`src/rtl/serial_subtractor_if.sv`:
```
// Operand/result handshake bundle for serial_subtractor.
// The ovf line exists only when SUB_OVF_EN is defined.
interface serial_subtractor_if #(
    parameter int WIDTH = 4
);
    logic             start_valid;
    logic             start_ready;
    logic [WIDTH-1:0] a;
    logic [WIDTH-1:0] b;
    logic [WIDTH-1:0] diff;
    logic             borrow;
    logic             done_valid;
    logic             done_ready;
`ifdef SUB_OVF_EN
    logic             ovf;
`endif

    // slave: the subtractor; master: operand source plus result consumer
    modport slave (
        input  start_valid, a, b, done_ready,
        output start_ready, diff, borrow, done_valid
`ifdef SUB_OVF_EN
        , output ovf
`endif
    );

    modport master (
        output start_valid, a, b, done_ready,
        input  start_ready, diff, borrow, done_valid
`ifdef SUB_OVF_EN
        , input  ovf
`endif
    );
endinterface

```
`src/rtl/serial_subtractor.sv`:
```
// Bit-serial LSB-first subtractor (diff = a - b), one bit per clock.
// Define SUB_OVF_EN to add the registered signed-overflow flag (ovf).
module serial_subtractor #(
    parameter int WIDTH = 4
) (
    input  logic                clk,
    input  logic                rst_n,
    serial_subtractor_if.slave  bus
);
    localparam int CW = (WIDTH > 2) ? $clog2(WIDTH) : 1;

    typedef enum logic [1:0] {
        IDLE  = 2'd0,
        SHIFT = 2'd1,
        DONE  = 2'd2
    } state_t;

    state_t           state;
    logic [CW-1:0]    cnt;
    logic [WIDTH-1:0] a_sh;
    logic [WIDTH-1:0] b_sh;
    logic             br;
`ifdef SUB_OVF_EN
    logic             a_msb;
    logic             b_msb;
`endif

    logic x, y, d, br_nxt;

    always_comb begin
        x      = a_sh[0];
        y      = b_sh[0];
        d      = x ^ y ^ br;
        br_nxt = (~x & y) | (~(x ^ y) & br);
    end

    // The accepting edge counts as the first of WIDTH+1 edges; the last
    // SHIFT edge commits borrow/ovf and raises done_valid together.
    always_ff @(posedge clk or negedge rst_n) begin
        // NOTE: every state bit, including the operand shift registers, is
        // cleared on reset so a mid-operation abort leaves nothing stale.
        if (!rst_n) begin
            state           <= IDLE;
            cnt             <= '0;
            a_sh            <= '0;
            b_sh            <= '0;
            br              <= 1'b0;
            bus.start_ready <= 1'b1;
            bus.done_valid  <= 1'b0;
            bus.diff        <= '0;
            bus.borrow      <= 1'b0;
`ifdef SUB_OVF_EN
            a_msb           <= 1'b0;
            b_msb           <= 1'b0;
            bus.ovf         <= 1'b0;
`endif
        end else begin
            unique case (state)
                IDLE: begin
                    if (bus.start_valid) begin
                        a_sh            <= bus.a;
                        b_sh            <= bus.b;
                        br              <= 1'b0;
                        cnt             <= '0;
                        bus.start_ready <= 1'b0;
                        state           <= SHIFT;
`ifdef SUB_OVF_EN
                        a_msb           <= bus.a[WIDTH-1];
                        b_msb           <= bus.b[WIDTH-1];
`endif
                    end
                end

                SHIFT: begin
                    bus.diff <= {d, bus.diff[WIDTH-1:1]};
                    a_sh     <= a_sh >> 1;
                    b_sh     <= b_sh >> 1;
                    br       <= br_nxt;
                    cnt      <= cnt + 1'b1;
                    if (cnt == CW'(WIDTH - 1)) begin
                        bus.borrow     <= br_nxt;
                        bus.done_valid <= 1'b1;
                        cnt            <= '0;
                        state          <= DONE;
`ifdef SUB_OVF_EN
                        // d is the result MSB being shifted in on this edge
                        bus.ovf        <= (a_msb != b_msb) && (d != a_msb);
`endif
                    end
                end

                DONE: begin
                    if (bus.done_ready) begin
                        bus.done_valid  <= 1'b0;
                        bus.start_ready <= 1'b1;
                        state           <= IDLE;
                    end
                end

                default: state <= IDLE;
            endcase
        end
    end
endmodule
```
`src/flat_wrapper.sv`:
```
// flat-port wrapper written by rule: the top's interface ports become plain ports
module serial_subtractor_flat 
#(
    parameter int WIDTH = 4
)
  (clk, rst_n, bus_start_valid, bus_a, bus_b, bus_done_ready, bus_start_ready, bus_diff, bus_borrow, bus_done_valid);
  serial_subtractor_if #(.WIDTH(WIDTH)) bus_i ();
  input  logic clk;
  input  logic rst_n;
  input wire logic [$bits(bus_i.start_valid)-1:0] bus_start_valid;
  input wire logic [$bits(bus_i.a)-1:0] bus_a;
  input wire logic [$bits(bus_i.b)-1:0] bus_b;
  input wire logic [$bits(bus_i.done_ready)-1:0] bus_done_ready;
  output wire logic [$bits(bus_i.start_ready)-1:0] bus_start_ready;
  output wire logic [$bits(bus_i.diff)-1:0] bus_diff;
  output wire logic [$bits(bus_i.borrow)-1:0] bus_borrow;
  output wire logic [$bits(bus_i.done_valid)-1:0] bus_done_valid;
  assign bus_i.start_valid = bus_start_valid;
  assign bus_i.a = bus_a;
  assign bus_i.b = bus_b;
  assign bus_i.done_ready = bus_done_ready;
  assign bus_start_ready = bus_i.start_ready;
  assign bus_diff = bus_i.diff;
  assign bus_borrow = bus_i.borrow;
  assign bus_done_valid = bus_i.done_valid;
  serial_subtractor #(.WIDTH(WIDTH)) u_core (.clk(clk), .rst_n(rst_n), .bus(bus_i));
endmodule
```
`config.mk`:
```
export PLATFORM = ihp-sg13g2
export DESIGN_NAME = serial_subtractor_flat
export DESIGN_NICKNAME = d
export VERILOG_FILES = /design/src/rtl/serial_subtractor_if.sv /design/src/rtl/serial_subtractor.sv /design/src/flat_wrapper.sv
export SDC_FILE = /design/constraint.sdc
export NUM_CORES = 1
export LEC_CHECK = 0
export BUFFER_PORTS_ARGS = -buffer_cell sg13g2_buf_2
export CORE_AREA = 18 18 81 84
export CTS_CLUSTER_SIZE = 4
export DETAILED_ROUTE_END_ITERATION = 12
export DIE_AREA = 0 0 99 102
export PLACE_DENSITY = 0.63
export SYNTH_ARGS = -nofsm -noshare
export SYNTH_HDL_FRONTEND = slang
export SYNTH_SLANG_ARGS = --single-unit
```
`constraint.sdc`:
```
create_clock -name clk -period 1.1 [get_ports clk]
set_input_delay 0.055 -clock clk [delete_from_list [all_inputs] [get_ports clk]]
set_output_delay 0.055 -clock clk [all_outputs]
set_load 0.02 [all_outputs]
```
==> metrics.txt, run 1 <==
outcome completed; CP endpoint kind flip-flop; I/O pins 19; Warnings, synthesis 1; sequential fraction of the synthesis area 56.7%; Crit Path Max Fanout 6; Final Core Density 48.0%; die width 99 microns; antenna violations before repair 0; Sw Pwr approximately 0.66 mW; switching share of total power 26.4%; leakage power 137 nW; core area ~4000 sq um; Mean Syn Cell Area 18.6 sq um; GRT Total Usage between 4 and 5%; routed via count 699; share of cells above drive strength 1 24.2%; vias per cell 5.83; PwrDens 1300 nW/um^2; syn_nets 105; worst clock skew ~0.0037 ns; pins over their fanout limit 0; filler cell count 248; worst-path cell with the longest stage delay dfrbpq_1; maximum clock path buffer count 2; CP Launch Type flip-flop; P_int 1.84 mW; DRT Metal2 WL 1460 microns; H-tree depth 2; Post-DP Area 1880 sq um; Std-Cell Rows 17; grt ovf 0; worst relative slew slack 90.9%; Synth cell types 20; post-CTS resize count 0; cell family with most CP delay buffers and inverters; maximum VDD drop 5.28 mV; setup TNS 0 ns; Final Net Count 134; cts bufs inserted 5; DR DRC count 0; vias in the first global route 773; crit-path max cell delay 0.25 ns; Gate Count Post-Synth 93; clock share of power under 10%; Final Hold Viols 0; CTS tree done; GPL Wtd Cong 0.509; Top FF cell, synth dfrbpq_1; required time of the critical path 1.18 ns; Worst path most repeated cell buf_1; largest cells by area after synthesis dfrbpq_1 (57%), o21ai_1 (12%), a22oi_1 (5.0%), mux2_1 (4.2%), nor2b_1 (3.2%); Final Max Slew Viols 0; Synth top cells by count o21ai_1 (23), dfrbpq_1 (20), a22oi_1 (8), nor2b_1 (6), nand2_1 (5); Worst-path clk slew 0.05 ns; crit share post-route 76.0%; max-cap check violation count 0; largest net degree at the start of global routing 9; Final ANT Viol Nets 0; Slew @ Worst Pin 0.227 ns; Initial Util 43.1%; Logic pwr share 28.6%; CP Cell Sequence buf_1, buf_1, nor2b_1, a22oi_1, o21ai_1; Worst-Skew Late Latency 0.19 ns; RSZ-0062 raised after global routing false; hold slack 0.0720 ns; ant diodes 0; FF+latch count, synth 20; final instance area 1930 sq um; drt initial violations 52; WL Metal4 approximately 10 microns; WP buf/inv 2; root buffer cell buf_2; Sequential Power Share 62.1%; area grow syn2layout 11.4%; final setup fails 0; Die Span Y between 100 and 150 microns; WL final 2660 microns; DR WL Metal3 1180 microns; cell taking the most area after synthesis dfrbpq_1; post-synthesis instance area 1730 sq um; CP Class reg -> reg; Reg2Reg Setup Slack 0.26 ns; most numerous cell in the Yosys netlist o21ai_1; IO Port Bufs 18; hold crit path type in -> async; DR pass1 iterations 4; first-pass GRT wire length between 4000 and 5000 microns; DIE AREA between 10000 and 15000 sq um; fmax 1.20 GHz; DP Wirelength 2090 microns; Tapcell Cnt 0; min Tclk post-route about 0.84 ns; DR WL/cell 22.1 microns; # hold bufs at CTS 0; Crit path arrival time between 0.9 and 1 ns; share of the synthesized area in the top cell type between 50% and 60%; postcts setup bufs 0; CTS Sinks 20
## final timing paths
path,from,end,depth (start not counted)
worst max register to register,u_core.state[0],u_core.b_sh[0],5
worst min register to register,u_core.b_sh[1],u_core.b_sh[1],2
worst min-delay path,rst_n,u_core.b_sh[3],1
max in group asynchronous,rst_n,u_core.a_sh[2],2
min in group clk,bus_a[3],u_core.a_sh[3],3
worst max-delay path,u_core.state[0],u_core.b_sh[0],5
## layout make-up
class | instances | area, sq um | area share (%)
clock buffer | 5 | 45.4 | 2.36
sequential | 20 | 980 | 50.9
timing repair buffer | 27 | 232 | 12.1
multi-input combinational | 64 | 646 | 33.6
inverter | 4 | 21.8 | 1.13
## cells in the final DEF (no fill, tap or decap), types with 2 or more instances in the layout
cell / Yosys / final
o21ai_1: 23 / 23
nor2_2: 2 / 2
nor2_1: 4 / 4
buf_1: 0 / 7
dfrbpq_1: 20 / 20
a21oi_1: 2 / 2
a22oi_1: 8 / 8
a21o_1: 2 / 2
mux2_1: 4 / 4
nand3_1: 3 / 3
buf_2: 2 / 25
nor2b_1: 6 / 6
nand2_1: 5 / 5
inv_1: 4 / 4
## per-stage QoR
step                total power, mW  std cells  setup slack [ns]
floorplan                      2.14         93             0.376
global placement               2.29        115             0.301
detailed placement             2.31        115             0.280
CTS                            2.54        120             0.253
global route                   2.67        120             0.181
finish                         2.50        120             0.264
## power groups by stage
stage | logic [mW] | clock network, mW | registers (mW)
after floorplan | 0.568 | 0 | 1.57
after detailed placement | 0.726 | 0 | 1.58
final | 0.717 | 0.232 | 1.55
after CTS | 0.728 | 0.246 | 1.56
after global routing | 0.806 | 0.272 | 1.59
after global placement | 0.722 | 0 | 1.57
## logic make-up after synthesis
family,count (synthesis),synth area share [%]
and+or+nand+nor,23,11.9
xor gates and xnor gates,2,1.68
AOI/OAI and AO/OA,35,19.6
muxes,4,4.20
buffers and inverters,9,5.88
DFF,20,56.7
## layer usage
| metal | GRT usage (%) | vias up | share of wire, % |
|---|---|---|---|
| Metal5 | 0 | - | 0 |
| Metal4 | 0 | 0 | 0.38 |
| Metal3 | 6.47 | 2 | 45 |
| Metal2 | 10.8 | 301 | 55 |
| Metal1 | - | 396 | - |
## registers in the layout (all words and copies together) (netlist names)
signal	count
u_core.state	2
u_core.bus.borrow	1
u_core.bus.diff	4
u_core.cnt	2
u_core.br	1
u_core.bus.start_ready	1
u_core.b_sh	4
u_core.bus.done_valid	1
u_core.a_sh	4
No activity file was read; power rests on OpenSTA's default activity.
==> inputs of run 2 (changes only) <==
==> constraint.sdc (replaced) <==
create_clock -name clk -period 0.8 [get_ports clk]
set_input_delay 0.04 -clock clk [delete_from_list [all_inputs] [get_ports clk]]
set_output_delay 0.04 -clock clk [all_outputs]
set_load 0.02 [all_outputs]
==> metrics.txt, run 2 (synthesis results as in run 1) <==
vias in the first global route 762 (-1.4%); Worst-Skew Late Latency 0.19 ns (about the same); leakage power 133 nW (-2.6%); outcome completed; CTS tree done; largest net degree at the start of global routing 9 (unchanged); CP Class reg -> reg; first-pass GRT wire length 4550 microns (+1.6%); hold crit path type in -> async; Crit Path Max Fanout 6 (unchanged); Final Power 3.69 mW (+47%); grt ovf 0 (unchanged); vias per cell 6.07 (+4.2%); min Tclk post-route 0.755 ns (-0.0812 ns); CTS Sinks 20 (unchanged); antenna violations before repair 0 (unchanged); IO Port Bufs 18 (unchanged); biggest regs u_core.a_sh x4, u_core.b_sh x4, u_core.bus.diff x4; RSZ-0062 raised after global routing true; cts bufs inserted 5 (unchanged); DR WL/cell 22.9 microns (+3.3%); routed via count 777 (+11%); area grow syn2layout 19.0%; CP endpoint kind flip-flop; GPL Wtd Cong 0.504 (-0.88%); DR DRC count 0 (unchanged); Final Max Slew Viols 0 (unchanged); Die Span Y 102 microns (unchanged); placed insts 117 (+1.7%); crit share post-route 94.3% (+18 points); Tapcell Cnt 0 (unchanged); drt initial violations 36 (-31%); Final Hold Viols 0 (unchanged); fmax 1.33 GHz (+11%); maximum VDD drop 9.95 mV (+88%); WL final 2930 microns (+10%); H-tree depth 2 (unchanged); Std-Cell Rows 17 (unchanged); final setup fails 0 (unchanged); I/O pins 19 (unchanged); DIE AREA 10100 sq um (unchanged); Worst-path clk slew 0.06 ns (about the same); root buffer cell buf_2; GRT Total Usage 4.21% (unchanged); PwrDens 1800 nW/um^2 (+38%); worst relative slew slack 94.4% (+3.4 points); commonest non-fill, non-tap cells in the layout buf_2 (27), o21ai_1 (23), dfrbpq_1 (18); DP Wirelength 2180 microns (+4.6%); CP Launch Type flip-flop; required time of the critical path 0.86 ns (-0.32 ns); fin cells 128 (+6.7%); ant diodes 0 (unchanged); maximum clock path buffer count 2 (unchanged); setup TNS 0 ns (unchanged); Slew @ Worst Pin 0.141 ns (-0.0863 ns); most common cell after layout, fill and taps aside buf_2; core area 4010 sq um (unchanged); Crit path arrival time 0.81 ns (-0.10 ns); worst clock skew 0.00476 ns (+0.00107 ns); die width 99 microns (unchanged); max-cap check violation count 0 (unchanged); Initial Util 43.1% (unchanged); Final Net Count 142 (+6.0%); DR pass1 iterations 4 (unchanged); Final ANT Viol Nets 0 (unchanged); share of cells above drive strength 1 28.9% (+4.7 points); pins over their fanout limit 0 (unchanged)
run 2: cell count changes in the layout (fill, tap and decap cells not counted), sizes merged:
cell | before | now
buf | 32 | 40
run 2: metrics by stage:
stage	setup WS [ns]	utilization, %	hold WS (ns)	cell area [sq um]
2_1_floorplan	0.0762	-	0.137	1730
3_3_place_gp	0.0282	48.9	0.256	1960
3_5_place_dp	0.00757	48.9	0.256	1960
4_1_cts	0.0120	50.1	0.0461	2010
5_1_grt	-0.00526	51.3	0.0417	2060
6_report	0.0453	51.3	0.0558	2060
run 2: layout make-up:
type                    count  area [sq um]
clock buffers               5          45.4
repair buffers             35           359
fillers                   237          1950
multi-input cells          64           646
inverters                   4          21.8
flip-flops and latches     20           983
run 2: report_power, final:
part	internal, mW	total [mW]	switching (mW)
Combinational	0.652	1.24	0.585
Sequential	1.93	2.13	0.200
Clock	0.124	0.328	0.203
run 2: per-layer routing:
layer	up-vias	routed length [microns]	track usage, %
Metal1	414	-	-
Metal2	352	1570	10.4
Metal3	11	1330	6.80
Metal4	0	33	0
Metal5	-	0	0
run 2: what timing repair did:
action,4_1_cts,5_1_grt
pin swaps,0,4
setup buffers,0,6
cloned,0,0
gates resized for setup,1,2
hold buffers,0,0
setup endpoints to repair,1,7
run 2: worst paths after layout:
path / cells after the start / slack [ns] / startpoint / end
max: 4 / 0.05 / u_core.state[0] / u_core.a_sh[2]
min: 1 / 0.06 / rst_n / u_core.a_sh[3]
max reg2reg: 4 / 0.05 / u_core.state[0] / u_core.a_sh[2]
min reg2reg: 2 / 0.30 / u_core.bus.diff[3] / u_core.bus.diff[3]
max in group asynchronous: 2 / 0.54 / rst_n / u_core.cnt[1]
min in group clk: 3 / 0.06 / bus_a[1] / u_core.a_sh[1]
run 2: worst max-delay path: stages, from the launching register on:
cell and delay (ns):
dfrbpq_2 0.21, buf_8 0.09, nor2b_2 0.12, a22oi_1 0.08, o21ai_1 0.11
==> inputs of run 3 (changes only) <==
--- a/config.mk
+++ b/config.mk
@@ -6,11 +6,11 @@
 export NUM_CORES = 1
 export LEC_CHECK = 0
 export BUFFER_PORTS_ARGS = -buffer_cell sg13g2_buf_2
-export CORE_AREA = 18 18 81 84
-export CTS_CLUSTER_SIZE = 4
+export CELL_PAD_IN_SITES_DETAIL_PLACEMENT = 0
+export CELL_PAD_IN_SITES_GLOBAL_PLACEMENT = 2
+export CORE_UTILIZATION = 37
 export DETAILED_ROUTE_END_ITERATION = 12
-export DIE_AREA = 0 0 99 102
-export PLACE_DENSITY = 0.63
+export PLACE_DENSITY = 0.76
 export SYNTH_ARGS = -nofsm -noshare
 export SYNTH_HDL_FRONTEND = slang
 export SYNTH_SLANG_ARGS = --single-unit
==> metrics.txt, run 3 (synthesis results as in run 1) <==
vias per cell 5.78 (-4.8%); cts bufs inserted 5 (unchanged); DP Wirelength 2240 microns (+2.7%); hold depth 3; Crit path arrival time 0.81 ns (about the same); IO Port Bufs 18 (unchanged); root buffer cell buf_2; Initial Util 39.7% (-3.4 points); leakage power 156 nW (+17%); Final Core Density 46.6% (-4.6 points); worst r2r path cells 3 (-1); DR WL/cell 22.6 microns (-1.3%); crit-path max cell delay 0.22 ns (about the same); PwrDens 1780 nW/um^2 (-0.87%); Reg2Reg Setup Slack 0.07 ns (+0.02 ns); CP Launch Type flip-flop; final instance area 2030 sq um (-1.3%); vias in the first global route 782 (+2.6%); Final Net Count 142 (unchanged); I/O pins 19 (unchanged); worst relative slew slack 92.0% (-2.4 points); CP Cell Sequence nand3_1, nor2_2, mux2_1; Crit Path Max Fanout 5 (-1); share of cells above drive strength 1 27.3% (-1.6 points); placed insts 121 (+3.4%); GPL Wtd Cong 0.490 (-2.8%); CP Class reg -> reg; outcome completed; worst r2r dst u_core.bus.borrow; fin cells 128 (unchanged); H-tree depth 2 (unchanged); RSZ-0062 raised after global routing true; Worst-path clk slew 0.06 ns (about the same); CP endpoint kind flip-flop; die width 103 microns (+4.4%); commonest non-fill, non-tap cells in the layout buf_2 (26), o21ai_1 (23), dfrbpq_1 (18); Worst Min Path Start bus_a[3]; core area 4350 sq um (+8.5%); final setup fails 0 (unchanged); worst-path cell with the longest stage delay dfrbpq_2; min Tclk post-route 0.731 ns (-0.0234 ns); Slew @ Worst Pin 0.201 ns (+0.0596 ns); # hold bufs at CTS 0 (unchanged); r2r startpoint u_core.state[0]; biggest regs u_core.a_sh x4, u_core.b_sh x4, u_core.bus.diff x4; grt ovf 0 (unchanged); Final ANT Viol Nets 0 (unchanged); maximum VDD drop 7.16 mV (-28%); hold slack 0.0540 ns (-0.00178 ns); Final Hold Viols 0 (unchanged); Final Max Slew Viols 0 (unchanged); ant diodes 0 (unchanged); max-cap check violation count 0 (unchanged); GRT Total Usage 4.13% (-0.083 points); WL Metal4 9 microns (-73%); final worst setup slack 0.0687 ns (+0.0234 ns); DRT Metal2 WL 1500 microns (-4.3%); CTS tree done; setup TNS 0 ns (unchanged); Post-DP Area 1960 sq um (about the same); routed via count 740 (-4.8%); worst slack, placed 0.0131 ns (+0.00557 ns); Die Span Y 103 microns (+1.3%); most common cell after layout, fill and taps aside buf_2; crit share post-route 91.4% (-2.9 points); Hold Path End u_core.a_sh[3]; fmax 1.37 GHz (+3.2%); WL final 2890 microns (-1.3%); Std-Cell Rows 17 (unchanged); pins over their fanout limit 0 (unchanged); DIE AREA 10700 sq um (+5.7%); largest net degree at the start of global routing 9 (unchanged); CTS Sinks 20 (unchanged); maximum clock path buffer count 2 (unchanged); antenna violations before repair 0 (unchanged); DR pass1 iterations 4 (unchanged); Final Power 3.61 mW (-2.2%); worst clock skew 0.00570 ns (+0.000946 ns); Worst-Skew Late Latency 0.19 ns (about the same); area grow syn2layout 17.4%; required time of the critical path 0.88 ns (+0.02 ns); first-pass GRT wire length 4640 microns (+2.1%); DR WL Metal3 1380 microns (+4.1%); DR DRC count 0 (unchanged); drt initial violations 29 (-19%); hold crit path type in -> reg; Tapcell Cnt 0 (unchanged)
run 3: cell count changes in the layout (fill, tap and decap cells not counted):
cell / change
buf_1: +2
buf_2: -1
buf_4: +1
buf_8: -2
run 3: worst max-delay path by stage:
stage | start | endpoint | slack (ns)
after floorplan | u_core.state[0] | u_core.bus.borrow | 0.08
after global placement | u_core.state[1] | u_core.br | 0.04
after detailed placement | u_core.state[1] | u_core.br | 0.01
after CTS | u_core.state[0] | u_core.bus.diff[0] | 0.02
after global routing | u_core.state[0] | u_core.a_sh[1] | -0.02
final | u_core.state[0] | u_core.bus.borrow | 0.07
run 3: worst max-delay path: cells and delay by family, from the launching register on:
family | cells | cell delay [ns]
multiplexers | 1 | 0.17
flip-flops | 1 | 0.22
AND/OR/NAND/NOR | 2 | 0.23
run 3: area by class of cell:
class	count	area (sq um)
clock buffer	5	45.4
fill	259	2320
inverter	4	21.8
multi-input combinational	64	646
sequential	20	983
timing repair buffer	35	332
run 3: what timing repair did:
| action | in CTS | in global routing |
|---|---|---|
| setup endpoints to repair | 1 | 14 |
| pin swaps | 0 | 2 |
| setup buffers | 0 | 2 |
| gates resized for setup | 1 | 2 |
run 3: metal layers:
metal,up-vias,share of wire [%],global-route usage [%]
Metal1,413,-,-
Metal2,320,52,10.4
Metal3,7,48,6.59
Metal4,0,0.31,0
Metal5,-,0,0
run 3: power by group:
part / internal (mW) / switching, mW / total, mW
clock network: 0.124 / 0.200 / 0.325
registers: 1.93 / 0.194 / 2.12
logic: 0.607 / 0.559 / 1.17
